### config.mk
export PLATFORM = asap7
export DESIGN_NAME = mux_4
export DESIGN_NICKNAME = d
export VERILOG_FILES = /design/src/rtl/mux_4_pkg.sv /design/src/rtl/mux_4_mux2.sv /design/src/rtl/mux_4.sv
export SDC_FILE = /design/constraint.sdc
export NUM_CORES = 1
export LEC_CHECK = 0
export BUFFER_PORTS_ARGS = -buffer_cell BUFx4_ASAP7_75t_R
export CORE_AREA = 1.2 1.2 5.3 5.5
export CORNER = TC
export DETAILED_ROUTE_END_ITERATION = 16
export DIE_AREA = 0 0 6.5 6.7
export PLACE_DENSITY = 0.58
export SLEW_MARGIN = 5
export SYNTH_ARGS = -nofsm -noshare
export SYNTH_HDL_FRONTEND = slang
export SYNTH_SLANG_ARGS = --single-unit
### constraint.sdc
# times in ps, capacitances in fF
create_clock -name clk -period 245 [get_ports clk]
set_clock_uncertainty 15 [all_clocks]
set_input_delay 12.25 -clock clk [delete_from_list [all_inputs] [get_ports clk]]
set_output_delay 12.25 -clock clk [all_outputs]
set_load 5 [all_outputs]
### src/rtl/mux_4_pkg.sv
// rtl/mux_4_pkg.sv - shared constants for the register-file write-address selector
//
// Purpose: holds the register index width that the selector uses by default.
package mux_4_pkg;

  // Width of a register index (32 architectural registers).
  localparam int REG_IDX_W = 5;

endpackage : mux_4_pkg

### src/rtl/mux_4_mux2.sv
// rtl/mux_4_mux2.sv - generic WIDTH-bit 2:1 combinational mux
//
// Purpose: pure combinational select, no state.
// Ports:
//   a    input  WIDTH : chosen when sel = 1
//   b    input  WIDTH : chosen when sel = 0
//   sel  input  1     : select
//   y    output WIDTH : selected value
module mux_4_mux2 #(
  parameter int WIDTH = 5
) (
  input  logic [WIDTH-1:0] a,
  input  logic [WIDTH-1:0] b,
  input  logic             sel,
  output logic [WIDTH-1:0] y
);

  assign y = sel ? a : b;

endmodule : mux_4_mux2

### src/rtl/mux_4.sv
// rtl/mux_4.sv - register-file write-address selector with registered copy
//
// Purpose: picks the destination register index (rd-type field or rt field)
// and also provides a one-cycle registered copy for pipelined/debug consumers.
// Ports:
//   clk             input  1     : clock, rising-edge
//   rst             input  1     : synchronous reset, active-low
//   write_reg_temp  input  WIDTH : candidate A (rd-type field)
//   read_reg2       input  WIDTH : candidate B (rt field)
//   RegDst          input  1     : 1 selects write_reg_temp, 0 selects read_reg2
//   write_reg       output WIDTH : combinational selected index
//   write_reg_q     output WIDTH : write_reg registered one cycle
//   RegDst_q        output 1     : RegDst registered one cycle
module mux_4
  import mux_4_pkg::*;
#(
  parameter int WIDTH = REG_IDX_W
) (
  input  logic             clk,
  input  logic             rst,
  input  logic [WIDTH-1:0] write_reg_temp,
  input  logic [WIDTH-1:0] read_reg2,
  input  logic             RegDst,
  output logic [WIDTH-1:0] write_reg,
  output logic [WIDTH-1:0] write_reg_q,
  output logic             RegDst_q
);

  // Index 0 passes through untouched; the register file suppresses $zero writes.
  mux_4_mux2 #(
    .WIDTH(WIDTH)
  ) u_mux2 (
    .a  (write_reg_temp),
    .b  (read_reg2),
    .sel(RegDst),
    .y  (write_reg)
  );

  // Reloads every cycle; no enable or hold.
  always_ff @(posedge clk) begin
    if (!rst) begin
      write_reg_q <= '0;
      RegDst_q    <= 1'b0;
    end else begin
      write_reg_q <= write_reg;
      RegDst_q    <= RegDst;
    end
  end

endmodule : mux_4

==> results of run 1 <==
==> Yosys cell counts <==
cell,count
INVx2_ASAP7_75t_R,1
INVx1_ASAP7_75t_R,6
DFFHQNx1_ASAP7_75t_R,6
AND2x4_ASAP7_75t_R,5
AO21x2_ASAP7_75t_R,5
AND2x2_ASAP7_75t_R,6
==> per-stage QoR <==
stage               setup slack [ps]  instance area, sq um
floorplan                      136.7                 3.835
global placement               97.43                 7.057
detailed placement             96.45                 7.057
CTS                            79.23                 7.494
global route                   76.78                 7.494
finish                         79.81                 7.494
==> state kept, by name, summed over array words and instances (netlist names) <==
signal       count
RegDst_q         1
write_reg_q      5
==> power by group through the flow <==
stage | logic (mW) | registers, mW | clock network (mW)
global placement | 0.0276 | 0.0320 | 0
finish | 0.0281 | 0.0313 | 0.0219
CTS | 0.0284 | 0.0313 | 0.0222
detailed placement | 0.0276 | 0.0320 | 0
floorplan | 0.0148 | 0.0319 | 0
global route | 0.0292 | 0.0314 | 0.0237
==> tightest hold or removal path: stages <==
cell and delay [ps]:
BUFx4_ASAP7_75t_R 21, AO21x2_ASAP7_75t_R 24, AND2x4_ASAP7_75t_R 17
==> routing by layer <==
layer | routed length, um | vias to the layer above | part of all wire, % | global-route usage, %
M5 | 15 | 0 | 19 | 4.012
M4 | 10 | 18 | 13 | 2.037
M7 | 0 | - | 0 | 0
M1 | - | 143 | - | -
M2 | 21 | 131 | 27 | 3.325
M6 | 0 | 0 | 0 | 0
M3 | 31 | 26 | 40 | 4.497
==> cell families (layout without fill, tap and decap cells) <==
kind of cell,count (synthesis),count (layout)
flops,6,6
compound gates,5,5
simple gates,11,11
buf+inv,7,36
==> layout by cell type (no fill, tap or decap) <==
master	Yosys	layout
AND2x4_ASAP7_75t_R	5	5
BUFx4_ASAP7_75t_R	0	23
AND2x2_ASAP7_75t_R	6	6
INVx1_ASAP7_75t_R	6	6
BUFx2_ASAP7_75t_R	0	6
AO21x2_ASAP7_75t_R	5	5
DFFHQNx1_ASAP7_75t_R	6	6
INVx2_ASAP7_75t_R	1	1
==> cell type report <==
class                           count  area, sq um
Clock buffer                        3       0.2187
Fill cell                          94        8.908
Inverter                            7       0.3208
Multi-Input combinational cell     16        1.764
Sequential cell                     6        1.750
Tap cell                           30       0.8748
Timing Repair Buffer               26        2.566
==> path summary, 6_finish.rpt <==
kind / startpoint / endpoint / slack, ps / cells past startpoint
worst min-delay path: read_reg2[2] / write_reg_q[2] / 11 / 3
worst max-delay path: RegDst / write_reg[3] / 80 / 5
==> results.md, run 1 <==
- Number of hold violations in the final report: 0
- Yosys warning total: 1
- Synthesized net count: between 40 and 50
- Total negative slack: 0 ps
- Area added between synthesis and finish: 95.41%
- Share of the clock period used by the worst path after layout: between 60% and 70%
- Horizontal extent of the die: 6.500 um
- CTS-repair resized insts: 0
- Final Hold Slack: 11.14 ps
- Worst-path cell with the longest stage delay: BUFx4_ASAP7_75t_R
- Standard-cell row count: 15
- Number of pins exceeding their max-slew limit in the final report: 0
- Number of buffers and inverters on the critical path: 3
- Share of power burned in registers: 38.5%
- Area share of xor/xnor cells in the synthesized design: 0%
- Largest family of logic cells by synthesized area: simple AND/OR/NAND/NOR gates
- Combinational share of power: approximately a third
- Wire length of the first global-routing pass: 135 um
- Flop and latch count out of synthesis: 6
- Part of the total power dissipated in the clock network: approximately 27%
- HP Class: in -> reg
- Number of global-route vias before repair: roughly 370
- CTS tree: built
- Largest fanout on the critical path: 7
- Cells taking the most area after synthesis: DFFHQNx1_ASAP7_75t_R (46%), AND2x4_ASAP7_75t_R (19%), AND2x2_ASAP7_75t_R (14%)
- Number of DRC violations after detailed routing: 0
- Internal power summed over all cells: roughly 0.06 mW
- Worst VDD drop: 1949 uV
- Type of the worst setup path: in -> out
- Average instance area after synthesis: between 0.1 and 0.15 sq um
- Cell family with most CP delay: buffers and inverters
- Estimated wirelength of the detail-placed design: ~75 um
- Number of top-level design ports: 24
- Number of buffers inserted during clock tree synthesis: 3
- Max H-tree Level: 1
- Pwr Density: between 10000 and 15000 nW/um^2
- Post-synthesis simple-gate area fraction: approximately 33%
- Largest net degree at the start of global routing: 8
- Cell type contributing the most total cell area after synthesis: DFFHQNx1_ASAP7_75t_R
- Initial standard-cell utilization of the core: 23.38%
- Hold buffer count at cts: 3
- Arrival @ worst endpoint: about 140 ps
- DRT Pass-1 Iters: 2
- Vertical die dimension: between 6 and 7 um
- Gate Count Post-Synth: 29
- Overall power consumption: 0.08129 mW
- Run status: finished clean
- Layout Utilization: a little under half
- CTS Buffer Depth: 2
- Final Wtd Congestion: ~0.45
- Ordered cell list for the critical path: BUFx2 -> BUFx4 -> AND2x2 -> AO21x2 -> BUFx4
- Final-stage net count: between 70 and 80
- Fin crit period: roughly 170 ps
- Ratio of cells with drive above 1 in the final layout: between 70% and 80%
- Number of violations reported at the end of detailed-routing iteration 0: 1
- Critical path's largest stage delay: about 31 ps
- Post-synth design cell area: approximately 3.8 sq um
- Net load switching power: between 0.02 and 0.025 mW
- Buffers added on ports: 23
- Pleak: 6.943 nW
- Number of cells after detailed placement: about 80
- Die Area: around 44 sq um
- Type of element capturing the critical path: primary output
- Remaining number of nets flagged by the antenna check after routing: 0
- Worst rel slew slack: 93.33%
- Complex-gate fraction of the synthesized area: approximately an eighth
- Core Footprint: ~16 sq um
- ANT cells: 0
- Final routed wire length divided by cell count: 0.8864 um
- Pin slew with the least headroom to its limit: ~21 ps
- Total detailed-routing wirelength: 78 um
- Netlist cell types: 6
- Count of final setup violators: 0
- Switching share of power: 27.08%
- Sequential cell area fraction in the yosys report: about 46%
- Achievable clock frequency: a little over 6000 MHz
- Most common cell type on the critical path: BUFx4_ASAP7_75t_R
- Clock tree sinks: 6
- Final Non-Filler Cells: 88
- Data required time of the worst path: 218 ps
- Grt ovf: 0
- Clock Tree Root: BUFx2_ASAP7_75t_R
- Maximum Capacitance Violations: 0
- Post-CTS Repair Setup Buffers: 0
- Unrepaired setup endpoints after global routing: no
- Routed via count divided by cell count: 3.614
- Number of vias after detailed routing: around 320
- Proportion of netlist area held by the largest area contributor: a little under half
- Critical Path Start Type: primary input
- CTS clock-pin slew for the worst setup and hold paths: between 10 and 15 ps
- Total global-route track usage: around 2.7%
- Fraction of the mapped netlist area in adder cells: 0%
(Power assumes the default switching activity.)
==> inputs of run 2 (changes only) <==
- PLACE_DENSITY: 0.58 -> 0.6
- clock period: 245 -> 150 ps (I/O delays scaled with it)
==> run 2 against run 1 <==
  * Critical path depth decreased by 3
  * First-iteration DRC count is 100% higher
  * Combinational power increased by 65%
  * Sequential share of layout area down 0.22 points
  * Global-route usage barely moved
  * Power grew 64%
  * Clock-buffer cell count unchanged
  * Clock power rose by 64%
  * Cell area rose by 0.97%
  * Wire length grew 1.3%
  * Largest cell class unchanged
==> results.md, run 2 (synthesis gave the netlist of run 1 again) <==
- Most flop-heavy register: write_reg_q
- Number of buffers inserted during clock tree synthesis: 3 (unchanged)
- Number of DRC violations after detailed routing: 0 (unchanged)
- Pin slew with the least headroom to its limit: 20.94 ps (-0.4102 ps)
- Number of pins exceeding their max-slew limit in the final report: 0 (unchanged)
- ANT cells: 0 (unchanged)
- Share of the clock period used by the worst path after layout: between 90% and 100%
- Grt ovf: 0 (unchanged)
- Combinational share of power: 34.8% (+0.2 points)
- Fill cell count: 88 (-6.4%)
- Critical hold path startpoint: read_reg2[3]
- Type of element capturing the critical path: primary output
- Largest net degree at the start of global routing: 8 (unchanged)
- Vertical die dimension: 6.700 um (unchanged)
- Final-stage net count: 73 (unchanged)
- Clock tree sinks: 6 (unchanged)
- Switching share of power: 27.37% (+0.30 points)
- Number of global-route vias before repair: 368 (+0.82%)
- Cell family with most CP delay: flip-flops
- Capture endpoint of the worst hold path: write_reg_q[3]
- M4 routed wirelength: 11 um (+10%)
- Worst Hold Depth: 3 (unchanged)
- Ratio of cells with drive above 1 in the final layout: 79.31% (unchanged)
- Count of final setup violators: 0 (unchanged)
- CTS clock-pin slew for the worst setup and hold paths: 12 ps (about the same)
- Pwr Density: 17650 nW/um^2 (+63%)
- CTS Buffer Depth: 2 (unchanged)
- Final Non-Filler Cells: 88 (unchanged)
- Area added between synthesis and finish: 97.31%
- Overall power consumption: 0.1335 mW (+64%)
- Post-CTS Repair Setup Buffers: 0 (unchanged)
- Number of violations reported at the end of detailed-routing iteration 0: 2 (+1)
- Biggest regs: write_reg_q (5), RegDst_q (1)
- CTS tree: built
- Startpoint of the worst setup timing path: write_reg_q[4]
- Initial standard-cell utilization of the core: 23.38% (unchanged)
- Total global-route track usage: 2.733% (+0.035 points)
- Largest fanout on the critical path: 1 (-6)
- Remaining number of nets flagged by the antenna check after routing: 0 (unchanged)
- Critical Path Start Type: flop
- Number of buffers and inverters on the critical path: 2 (-1)
- Total length of routed M3 wires: 32 um (+3.2%)
- DRT Pass-1 Iters: 2 (unchanged)
- Number of top-level design ports: 24 (unchanged)
- Maximum Capacitance Violations: 0 (unchanged)
- Die Area: 43.55 sq um (unchanged)
- Part of the total power dissipated in the clock network: 26.9% (about the same)
- Number of hold violations in the final report: 0 (unchanged)
- Pleak: 7.058 nW (+1.7%)
- Type of the worst setup path: reg -> out
- Arrival @ worst endpoint: 123 ps (-15 ps)
- Number of vias after detailed routing: 327 (+2.8%)
- Net load switching power: 0.03655 mW (+66%)
- Worst rel slew slack: 93.46% (+0.13 points)
- Horizontal extent of the die: 6.500 um (unchanged)
- Routed via count divided by cell count: 3.716 (+2.8%)
- M2 wire length: 20 um (-4.8%)
- Total negative slack: 0 ps (unchanged)
- Worst Slack Setup Final: 4.410 ps (-75.40 ps)
- Top library cells by usage in the layout, fill and taps aside: BUFx4_ASAP7_75t_R (18), DFFHQNx1_ASAP7_75t_R (6), INVx1_ASAP7_75t_R (6), AND2x2_ASAP7_75t_R (6), BUFx2_ASAP7_75t_R (6)
- Ordered cell list for the critical path: INVx1 -> BUFx4
- Internal power summed over all cells: 0.09697 mW (+64%)
- Worst setup slack after placement: 11.23 ps (-85.22 ps)
- Total detailed-routing wirelength: 79 um (+1.3%)
- Core Footprint: 16.40 sq um (unchanged)
- Data required time of the worst path: 128 ps (-90 ps)
- Final routed wire length divided by cell count: 0.8977 um (+1.3%)
- Share of power burned in registers: 38.3% (-0.2 points)
- HP Class: in -> reg
- Max H-tree Level: 1 (unchanged)
- Number of cells after detailed placement: 82 (unchanged)
- Run status: finished clean
- Most common cell after layout, fill and taps aside: BUFx4_ASAP7_75t_R
- Critical path's largest stage delay: 48 ps (+17 ps)
- Wire length of the first global-routing pass: 134 um (-0.74%)
- Standard-cell row count: 15 (unchanged)
- Estimated wirelength of the detail-placed design: 75.70 um (+0.53%)
- Clock Tree Root: BUFx2_ASAP7_75t_R
- Buffers added on ports: 23 (unchanged)
- Worst VDD drop: 4077 uV (+110%)
- Worst-path cell with the longest stage delay: DFFHQNx1_ASAP7_75t_R
- Fin crit period: approximately 150 ps
- Max reg flops: 5 (unchanged)
- Unrepaired setup endpoints after global routing: no
- Layout Utilization: 46.13% (+0.44 points)
- Final Wtd Congestion: 0.4495 (+0.33%)
- Achievable clock frequency: ~6900 MHz
[run 2: worst max-delay path by stage]
stage	to	slack, ps	depth (start not counted)
floorplan	write_reg_q[1]	46	3
global placement	write_reg[4]	11	4
detailed placement	write_reg[4]	11	4
CTS	write_reg_q[3]	3	2
global route	write_reg_q[4]	0.7	2
finish	write_reg_q[4]	4	2
[run 2: what timing repair did]
action | CTS | global route
hold endpoints to repair | 6 | 0
resized for setup | 0 | 5
setup endpoints to repair | 0 | 5
hold buffers | 3 | 0
[run 2: cell type report]
type	instances	area, sq um	share of cell area (%)
clock buffers	3	0.2187	2.890
repair buffers	26	2.639	34.87
inverters	7	0.3208	4.239
flip-flops and latches	6	1.750	23.12
well taps	30	0.8748	11.56
multi-input cells	16	1.764	23.31
[run 2: power groups by stage]
stage	combinational, mW	clock (mW)	sequential (mW)
final	0.0465	0.0359	0.0511
after global routing	0.0486	0.0389	0.0512
after CTS	0.0465	0.0367	0.0511
after detailed placement	0.0451	0	0.0522
after global placement	0.0450	0	0.0522
after floorplan	0.0241	0	0.0522
[run 2: layer usage]
metal,global-route usage (%),share of wire (%),up-vias
M7,0,0,-
M6,0,0,0
M5,4.115,18,0
M4,2.037,14,17
M3,4.345,41,26
M2,3.587,25,141
M1,-,-,143
[run 2: through the flow]
stage	hold WS, ps	instance area (sq um)
floorplan	-1.915	3.835
global placement	30.95	7.057
global route	5.080	7.567
detailed placement	30.87	7.057
finish	6.296	7.567
CTS	5.969	7.494
